File: src/rtl/pc_pkg.sv
`default_nettype none
// +----------------------------------------------------------------------+
// | pc_pkg : opcode encodings and width helper for the PC sequencer       |
// | Rev 1.0                                                               |
// +----------------------------------------------------------------------+
package pc_pkg;

    localparam logic [1:0] JMP_FAMILY = 2'b11;

    localparam logic [1:0] OP_JC   = 2'b00;
    localparam logic [1:0] OP_JMP  = 2'b01;
    localparam logic [1:0] OP_CALL = 2'b10;
    localparam logic [1:0] OP_RET  = 2'b11;

    function automatic int instr_width(input int opc_w, input int opr_w);
        return opc_w + 2 * opr_w;
    endfunction

endpackage
`default_nettype wire

File: src/rtl/pc_return_stack.sv
`default_nettype none
// +----------------------------------------------------------------------+
// | pc_return_stack : LIFO of return addresses for CALL/RET               |
// | Rev 1.0                                                               |
// +----------------------------------------------------------------------+
module pc_return_stack #(
    parameter int ADDR_W      = 8,
    parameter int STACK_DEPTH = 4
) (
    input  logic                               Clock,
    input  logic                               Reset,
    input  logic                               push,
    input  logic                               pop,
    input  logic [ADDR_W-1:0]                  push_data,
    output logic [ADDR_W-1:0]                  top,
    output logic [$clog2(STACK_DEPTH+1)-1:0]   level,
    output logic                               full,
    output logic                               empty
);

    localparam int LVL_W = $clog2(STACK_DEPTH + 1);
    localparam int IDX_W = (STACK_DEPTH > 1) ? $clog2(STACK_DEPTH) : 1;

    logic [ADDR_W-1:0] r_entry [STACK_DEPTH];
    logic [LVL_W-1:0]  r_level;
    logic [LVL_W-1:0]  w_level_m1;
    logic [IDX_W-1:0]  w_wr_idx;
    logic [IDX_W-1:0]  w_rd_idx;

    // Index slices are only meaningful when the matching push/pop is legal.
    assign w_level_m1 = r_level - LVL_W'(1);
    assign w_wr_idx   = r_level[IDX_W-1:0];
    assign w_rd_idx   = w_level_m1[IDX_W-1:0];

    assign full  = (r_level == LVL_W'(STACK_DEPTH));
    assign empty = (r_level == '0);
    assign level = r_level;
    assign top   = r_entry[w_rd_idx];

    always_ff @(posedge Clock) begin
        if (Reset) begin
            r_level <= '0;
            for (int i = 0; i < STACK_DEPTH; i++) begin
                r_entry[i] <= '0;
            end
        end else if (push && !full) begin
            r_entry[w_wr_idx] <= push_data;
            r_level           <= r_level + LVL_W'(1);
        end else if (pop && !empty) begin
            r_level <= w_level_m1;
        end
    end

endmodule
`default_nettype wire

File: src/rtl/pc_sequencer.sv
`default_nettype none
// +----------------------------------------------------------------------+
// | pc_sequencer : program counter, jump decode and return-stack control |
// | Rev 1.0                                                               |
// +----------------------------------------------------------------------+
module pc_sequencer
    import pc_pkg::*;
#(
    parameter int ADDR_W      = 8,
    parameter int OPC_W       = 4,
    parameter int OPR_W       = 4,
    parameter int STACK_DEPTH = 4
) (
    input  logic                                      Clock,
    input  logic                                      Reset,
    input  logic                                      Stall,
    input  logic                                      DoJump,
    output logic [ADDR_W-1:0]                         ImemAddr,
    input  logic [instr_width(OPC_W, OPR_W)-1:0]      ImemData,
    output logic [OPC_W-1:0]                          command,
    output logic [OPR_W-1:0]                          A,
    output logic [OPR_W-1:0]                          B,
    output logic                                      Taken,
    output logic [$clog2(STACK_DEPTH+1)-1:0]          StackLevel,
    output logic                                      StackErr
);

    localparam int IW    = instr_width(OPC_W, OPR_W);
    localparam int TGT_W = 2 * OPR_W;

    logic [ADDR_W-1:0] r_pc;
    logic              r_err;
    logic [ADDR_W-1:0] w_pc_inc;
    logic [ADDR_W-1:0] w_target;
    logic [ADDR_W-1:0] w_next_pc;
    logic [ADDR_W-1:0] w_stack_top;
    logic [TGT_W-1:0]  w_tgt_raw;
    logic [1:0]        w_family;
    logic [1:0]        w_subop;
    logic              w_push;
    logic              w_pop;
    logic              w_err_set;
    logic              w_full;
    logic              w_empty;

    assign command  = ImemData[IW-1 -: OPC_W];
    assign A        = ImemData[2*OPR_W-1 : OPR_W];
    assign B        = ImemData[OPR_W-1 : 0];
    assign ImemAddr = r_pc;
    assign StackErr = r_err;

    assign w_family  = command[OPC_W-1 -: 2];
    assign w_subop   = command[1:0];
    assign w_pc_inc  = r_pc + ADDR_W'(1);
    assign w_tgt_raw = {A, B};

    generate
        if (ADDR_W > TGT_W) begin : g_tgt_zext
            assign w_target = {{(ADDR_W-TGT_W){1'b0}}, w_tgt_raw};
        end else if (ADDR_W == TGT_W) begin : g_tgt_same
            assign w_target = w_tgt_raw;
        end else begin : g_tgt_trunc
            assign w_target = w_tgt_raw[ADDR_W-1:0];
        end
    endgenerate

    // Refused CALL/RET fall through to PC+1 and raise the sticky error.
    always_comb begin
        w_next_pc = w_pc_inc;
        w_push    = 1'b0;
        w_pop     = 1'b0;
        w_err_set = 1'b0;
        Taken     = 1'b0;
        if (w_family == JMP_FAMILY) begin
            case (w_subop)
                OP_JC: begin
                    Taken = DoJump;
                    if (DoJump) w_next_pc = w_target;
                end
                OP_JMP: begin
                    Taken     = 1'b1;
                    w_next_pc = w_target;
                end
                OP_CALL: begin
                    if (!w_full) begin
                        Taken     = 1'b1;
                        w_push    = 1'b1;
                        w_next_pc = w_target;
                    end else begin
                        w_err_set = 1'b1;
                    end
                end
                default: begin
                    if (!w_empty) begin
                        Taken     = 1'b1;
                        w_pop     = 1'b1;
                        w_next_pc = w_stack_top;
                    end else begin
                        w_err_set = 1'b1;
                    end
                end
            endcase
        end
    end

    always_ff @(posedge Clock) begin
        if (Reset) begin
            r_pc  <= '0;
            r_err <= 1'b0;
        end else if (!Stall) begin
            r_pc <= w_next_pc;
            if (w_err_set) r_err <= 1'b1;
        end
    end

    pc_return_stack #(
        .ADDR_W      (ADDR_W),
        .STACK_DEPTH (STACK_DEPTH)
    ) u_stack (
        .Clock     (Clock),
        .Reset     (Reset),
        .push      (w_push && !Stall),
        .pop       (w_pop && !Stall),
        .push_data (w_pc_inc),
        .top       (w_stack_top),
        .level     (StackLevel),
        .full      (w_full),
        .empty     (w_empty)
    );

endmodule
`default_nettype wire

File: config.mk
export PLATFORM = asap7
export DESIGN_NAME = pc_sequencer
export DESIGN_NICKNAME = d
export VERILOG_FILES = /design/src/rtl/pc_pkg.sv /design/src/rtl/pc_return_stack.sv /design/src/rtl/pc_sequencer.sv
export SDC_FILE = /design/constraint.sdc
export NUM_CORES = 1
export LEC_CHECK = 0
export ABC_AREA = 1
export BUFFER_PORTS_ARGS = -buffer_cell BUFx2_ASAP7_75t_R
export CAP_MARGIN = 40
export CORE_AREA = 1 1 9.1 9.3
export CORNER = TC
export CTS_BUF_LIST = BUFx8_ASAP7_75t_R
export CTS_CLUSTER_SIZE = 16
export DETAILED_ROUTE_END_ITERATION = 8
export DIE_AREA = 0 0 10.1 10.3
export GPL_TIMING_DRIVEN = 0
export PLACE_DENSITY = 0.89
export REMOVE_ABC_BUFFERS = 1
export SLEW_MARGIN = 20
export SYNTH_ARGS = -nofsm -noshare
export SYNTH_HDL_FRONTEND = slang
export SYNTH_SLANG_ARGS = --single-unit
File: constraint.sdc
# times in ps, capacitances in fF
create_clock -name Clock -period 560 [get_ports Clock]
set_clock_uncertainty 20 [all_clocks]
set_input_delay 112 -clock Clock [delete_from_list [all_inputs] [get_ports Clock]]
set_output_delay 112 -clock Clock [all_outputs]
set_load 10 [all_outputs]
==> results.py, run 1 <==
metrics = {
    "routing": {
        "drt_iter0_drc": 81,
        "drc": 0,
        "routedWlPerCell_um": 1.68,
        "ant_nets": 0,
        "first_pass_iters": 2,
        "routed_wl_um": 711,
        "avgViaCountPerCell": 6.32,
        "num_vias": 2673,
    },
    "synthesis": {
        "synth_top_cell_by_area": "DFFHQNx1",
        "async_flop_share_pct": 0,
        "ys_types": 26,
        "synth_area_leaders": "DFFHQNx1 32%, NAND2x1 16%, OAI21x1 11%",
        "ys.warnings.count": 1,
        "yosysMostFrequentCell": "NAND2x1",
        "synth_top_area_share_pct": 31.6,
        "yosysSeqAreaShare_pct": 31.6,
        "synthTopCellsByCount": "74 x NAND2x1, 54 x INVx1, 44 x DFFHQNx1, 40 x OAI21x1",
        "yosys_most_used_dff": "DFFHQNx1",
        "avgSynthCellArea_um2": 0.120,
        "ys_ff_latch": 44,
        "syn_area_um2": 40.6,
        "netlist_instances": 338,
    },
    "timing": {
        "rsz0062_at_grt": "no",
        "timing.final.crit_share_pct": 93.8,
        "holdWs_ps": 31.1,
        "tns_ps": 0,
        "setup_ws_ps": 34.9,
        "fmax_mhz": 1900,
        "setup_viol": 0,
        "relSlewSlack_pct": 56.2,
        "tightest_slew_ps": 140,
        "slew_violations": 0,
        "min_period_ps": 525,
        "hold_violations": 0,
    },
    "cts": {
        "cts_hold_buf": 0,
        "numCtsBuffers": 5,
        "clockBufferDepth": 2,
        "htree_levels": 2,
        "cts.sinks": 44,
        "cts_root_buf": "BUFx8",
        "clk_pin_slew_worst_paths_ps": 18,
        "clock_latency_ps": 49,
        "tritoncts": "done",
    },
    "die": {
        "initial_core_util_pct": 62.3,
        "io_pins": 41,
        "num_rows": 30,
        "dieArea_um2": 104,
        "core_region_area_um2": 65.2,
        "dieHeight_um": 10.3,
        "die_x_um": 10.1,
    },
    "cells_and_area": {
        "fillerInstances": 348,
        "antenna_cells": 0,
        "final-seq-area_um2": 12.8,
        "area_growth_pct": 9.58,
        "drive_gt1_share_pct": 23.1,
        "multiInputGateArea_um2": 23.3,
        "nets": 378,
    },
    "job": {
        "max-cap-violations": 0,
    },
    "grt": {
        "grt_pass1_wl_mm": 1.16,
        "use_m2_pct": 19.4,
        "use_m3_pct": 17.5,
        "grt_max_degree": 14,
        "grt_overflow": 0,
        "use_m4_pct": 2.31,
        "grt_util_all_layers_pct": 8.78,
        "busiest_layer": "M2",
        "grt_pass1_vias": 2554,
    },
    "worst_setup_path": {
        "slowest_delay_ps": 103,
        "cp.required_ps": 428,
        "start_kind": "register",
        "crit_chain": "NAND2x2 -> NOR3x1 -> NOR2x1 -> NAND2x1 -> INVx1 -> BUFx2",
        "end_kind": "output pin",
        "critPathMaxFanout": 12,
        "worst-endpoint-arrival_ps": 393,
        "critPathSlowestCell": "DFFHQNx1",
        "crit_type": "reg -> out",
    },
    "power": {
        "cellLeakagePower_nw": 38.0,
        "ir_drop_mv": 1.31,
        "design_power_total_uw": 197,
        "powerDensity_nw_per_um2": 4410,
    },
    "status": {
        "outcome": "finished, final reports clean",
    },
    "hold_path": {
        "min_path_type": "reg -> reg",
    },
    "placement": {
        "port_buffers": 40,
        "post-place-ws_ps": 53.8,
        "gp_congestion": 0.557,
        "place.detailed.hpwl_um": 564,
    },
}
-- what timing repair did --
item,in CTS,in global routing
endpoints found under the setup margin,1,0
setup buffers,0,0
resized for setup,1,0
-- state kept, by name (all words and copies together) (netlist names) --
signal	count
u_stack.level	3
ImemAddr	8
StackErr	1
u_stack.r_entry	32
-- critical path, delay by kind of cell, from the launching register on --
family | cells | cell delay (ps)
simple gates | 4 | 171
buf+inv | 2 | 60
flops | 1 | 103
-- report_power, final --
| part | switching, mW | total (mW) | internal [mW] | leakage, nW |
|---|---|---|---|---|
| Clock | 0.0321 | 0.0641 | 0.0320 | 1.35 |
| Sequential | 0.00171 | 0.0965 | 0.0948 | 9.66 |
| Combinational | 0.0261 | 0.0360 | 0.00984 | 27.0 |
-- kinds of logic (layout without fill, tap and decap cells) --
family / after synthesis / in the layout / synth area share (%)
xor gates and xnor gates: 6 / 6 / 2.37
buffers and inverters: 82 / 107 / 11.3
AOI/OAI and AO/OA: 86 / 86 / 25.6
and+or+nand+nor: 120 / 120 / 29.2
DFF: 44 / 44 / 31.6
-- metrics by stage --
step / util, % / std cells / instance area (um2)
floorplan: - / 315 / 38.8
global placement: 66.6 / 415 / 43.4
detailed placement: 66.6 / 415 / 43.4
CTS: 68.3 / 423 / 44.5
global route: 68.3 / 423 / 44.5
finish: 68.3 / 423 / 44.5
-- final cells by class --
type / instances / share of cell area, %
repair buffers: 40 / 6.55
clock buffers: 5 / 1.96
clock inverters: 3 / 0.393
inverters: 59 / 6.06
multi-input cells: 212 / 52.3
well taps: 60 / 3.93
flip-flops and latches: 44 / 28.8
-- cells in the final DEF (no fill, tap or decap), drive strengths merged --
cell,instances
AOI22,6
OA21,11
NAND2,76
BUF,45
AOI21,19
OR2,1
NAND3,11
DFFHQN,44
NOR2,23
AND2,5
OAI22,7
AND3,1
NOR3,2
AOI221,1
INV,62
OAI21,40
XOR2,6
AND4,1
OA22,2
-- routing by layer --
layer  vias up  wire [um]  part of all wire, %
M7           -          0                    0
M6           0          0                    0
M5           0         35                  4.9
M4          39         47                  6.6
M3         111        356                   50
M2        1425        271                   38
M1        1098          -                    -
-- path summary, 6_finish.rpt --
kind	startpoint	to	slack, ps	cells after the start
worst min-delay path	u_stack.r_entry[3][3]	u_stack.r_entry[3][3]	31	1
worst min register to register	u_stack.r_entry[3][3]	u_stack.r_entry[3][3]	31	1
worst max register to register	u_stack.level[1]	u_stack.r_entry[3][6]	168	6
worst max-delay path	u_stack.level[1]	Taken	35	6
Power figures use the tool's default switching activity.
==> run 2, diff against run 1 <==
--- a/config.mk
+++ b/config.mk
@@ -17,6 +17,7 @@
 export GPL_TIMING_DRIVEN = 0
 export PLACE_DENSITY = 0.89
 export REMOVE_ABC_BUFFERS = 1
+export SETUP_SLACK_MARGIN = 50.0
 export SLEW_MARGIN = 20
 export SYNTH_ARGS = -nofsm -noshare
 export SYNTH_HDL_FRONTEND = slang
==> run 2 against run 1 <==
Compared with the run above: core utilization up 0.13 points; clock-buffer cell count unchanged; via count up 0.26%; global-route usage up 0.055 points; clock power about the same; power about the same.
==> results.py, run 2 (same netlist as run 1, synthesis figures left out) <==
metrics = {
    "power": {
        "powerDensity_nw_per_um2": 4410,
        "cellLeakagePower_nw": 38.2,
        "ir_drop_mv": 1.31,
        "design_power_total_uw": 197,
    },
    "worst_setup_path": {
        "worst-endpoint-arrival_ps": 353,
        "crit_type": "reg -> out",
        "end_kind": "output pin",
        "r2r-end": "u_stack.r_entry[3][6]",
        "ff2ff_path_depth": 6,
        "crit_chain": "NAND2x2 -> NOR3x1 -> NOR2x1 -> NAND2x1 -> INVx1 -> BUFx2",
        "critPathMaxFanout": 11,
        "slowest_delay_ps": 103,
        "startpoint": "u_stack.level[1]",
        "start_kind": "register",
        "regToRegSetupSlack_ps": 170,
        "cp.required_ps": 428,
        "critPathSlowestCell": "DFFHQNx1",
        "r2r_start": "u_stack.level[1]",
    },
    "routing": {
        "routed_wl_um": 714,
        "drt_iter0_drc": 83,
        "drc": 0,
        "wl_m4_um": 48,
        "ant_nets": 0,
        "first_pass_iters": 3,
        "m3_length_um": 361,
        "num_vias": 2680,
        "highest_layer": "M5",
        "avgViaCountPerCell": 6.32,
        "routedWlPerCell_um": 1.68,
        "m2_length_um": 268,
    },
    "grt": {
        "grt_pass1_vias": 2562,
        "grt_max_degree": 14,
        "grt_util_all_layers_pct": 8.84,
        "grt_pass1_wl_mm": 1.17,
        "grt_overflow": 0,
    },
    "timing": {
        "rsz0062_at_grt": "no",
        "min_period_ps": 485,
        "tightest_slew_ps": 139,
        "hold_violations": 0,
        "relSlewSlack_pct": 56.7,
        "tns_ps": 0,
        "slew_violations": 0,
        "setup_viol": 0,
        "timing.final.crit_share_pct": 86.7,
        "holdWs_ps": 31.2,
        "fmax_mhz": 2060,
    },
    "cells_and_area": {
        "final_common_cell": "NAND2x1",
        "regMostFlops": "u_stack.r_entry",
        "drive_gt1_share_pct": 23.4,
        "fillerInstances": 347,
        "final-instance-count-excl-fill": 424,
        "area_growth_pct": 9.80,
        "largest_register_ffs": 32,
        "antenna_cells": 0,
        "mostFrequentLayoutCells": "73 x NAND2x1, 55 x INVx1, 44 x DFFHQNx1",
        "nets": 379,
    },
    "hold_path": {
        "worstHoldStart": "u_stack.r_entry[3][3]",
        "hold-path-cell-count": 1,
        "min_to": "u_stack.r_entry[3][3]",
        "min_path_type": "reg -> reg",
    },
    "placement": {
        "place.detailed.hpwl_um": 564,
        "dp.cells": 415,
        "port_buffers": 40,
        "gp_congestion": 0.557,
    },
    "cts": {
        "cts.sinks": 44,
        "cts_root_buf": "BUFx8",
        "clk_pin_slew_worst_paths_ps": 19,
        "numCtsBuffers": 5,
        "clock_latency_ps": 49,
        "tritoncts": "done",
        "htree_levels": 2,
        "clockBufferDepth": 2,
    },
    "job": {
        "max-cap-violations": 0,
    },
    "die": {
        "core_region_area_um2": 65.2,
        "dieArea_um2": 104,
        "num_rows": 30,
        "dieHeight_um": 10.3,
        "die_x_um": 10.1,
        "initial_core_util_pct": 62.3,
        "io_pins": 41,
    },
    "status": {
        "outcome": "finished, final reports clean",
    },
}
run 2: worst max-delay path by stage:
stage                        to  slack [ps]  cells past startpoint
after floorplan           Taken          89                      5
after global routing      Taken          63                      6
final                     Taken          75                      6
after detailed placement  Taken          54                      6
after CTS                 Taken          75                      6
after global placement    Taken          57                      6
run 2: stage by stage:
step | instance area, um2 | util [%] | worst slack [ps]
2_1_floorplan | 38.8 | - | 88.8
3_3_place_gp | 43.4 | 66.6 | 57.3
3_5_place_dp | 43.4 | 66.6 | 53.8
4_1_cts | 44.6 | 68.5 | 74.9
5_1_grt | 44.6 | 68.5 | 62.6
6_report | 44.6 | 68.5 | 74.7
run 2: power breakdown:
part | internal [mW] | switching, mW
clock | 0.0320 | 0.0319
combinational | 0.00996 | 0.0262
sequential | 0.0948 | 0.00171
total | 0.137 | 0.0598
run 2: final cells by class:
type                    count  area, um2  area share [%]
inverters                  59       2.70            6.05
flip-flops and latches     44       12.8            28.8
repair buffers             41       3.00            6.73
clock buffers               5      0.875            1.96
multi-input cells         212       23.3            52.2
well taps                  60       1.75            3.92
clock inverters             3      0.175           0.392
run 2: repair_timing:
action,in CTS,in global routing
gates resized for setup,1,0
setup buffers,1,0
setup endpoints to repair,1,0
hold buffers,0,0
run 2: worst max-delay path: cells and delay by family (launching register included):
| family | cells | cell delay, ps |
|---|---|---|
| buffers and inverters | 2 | 60 |
| and+or+nand+nor | 4 | 135 |
| DFF | 1 | 103 |
run 2: metal layers:
layer | track usage [%] | up-vias
M7 | 0 | -
M6 | 0 | 0
M5 | 3.58 | 0
M4 | 2.31 | 45
M3 | 17.7 | 114
M2 | 19.4 | 1421
M1 | - | 1100
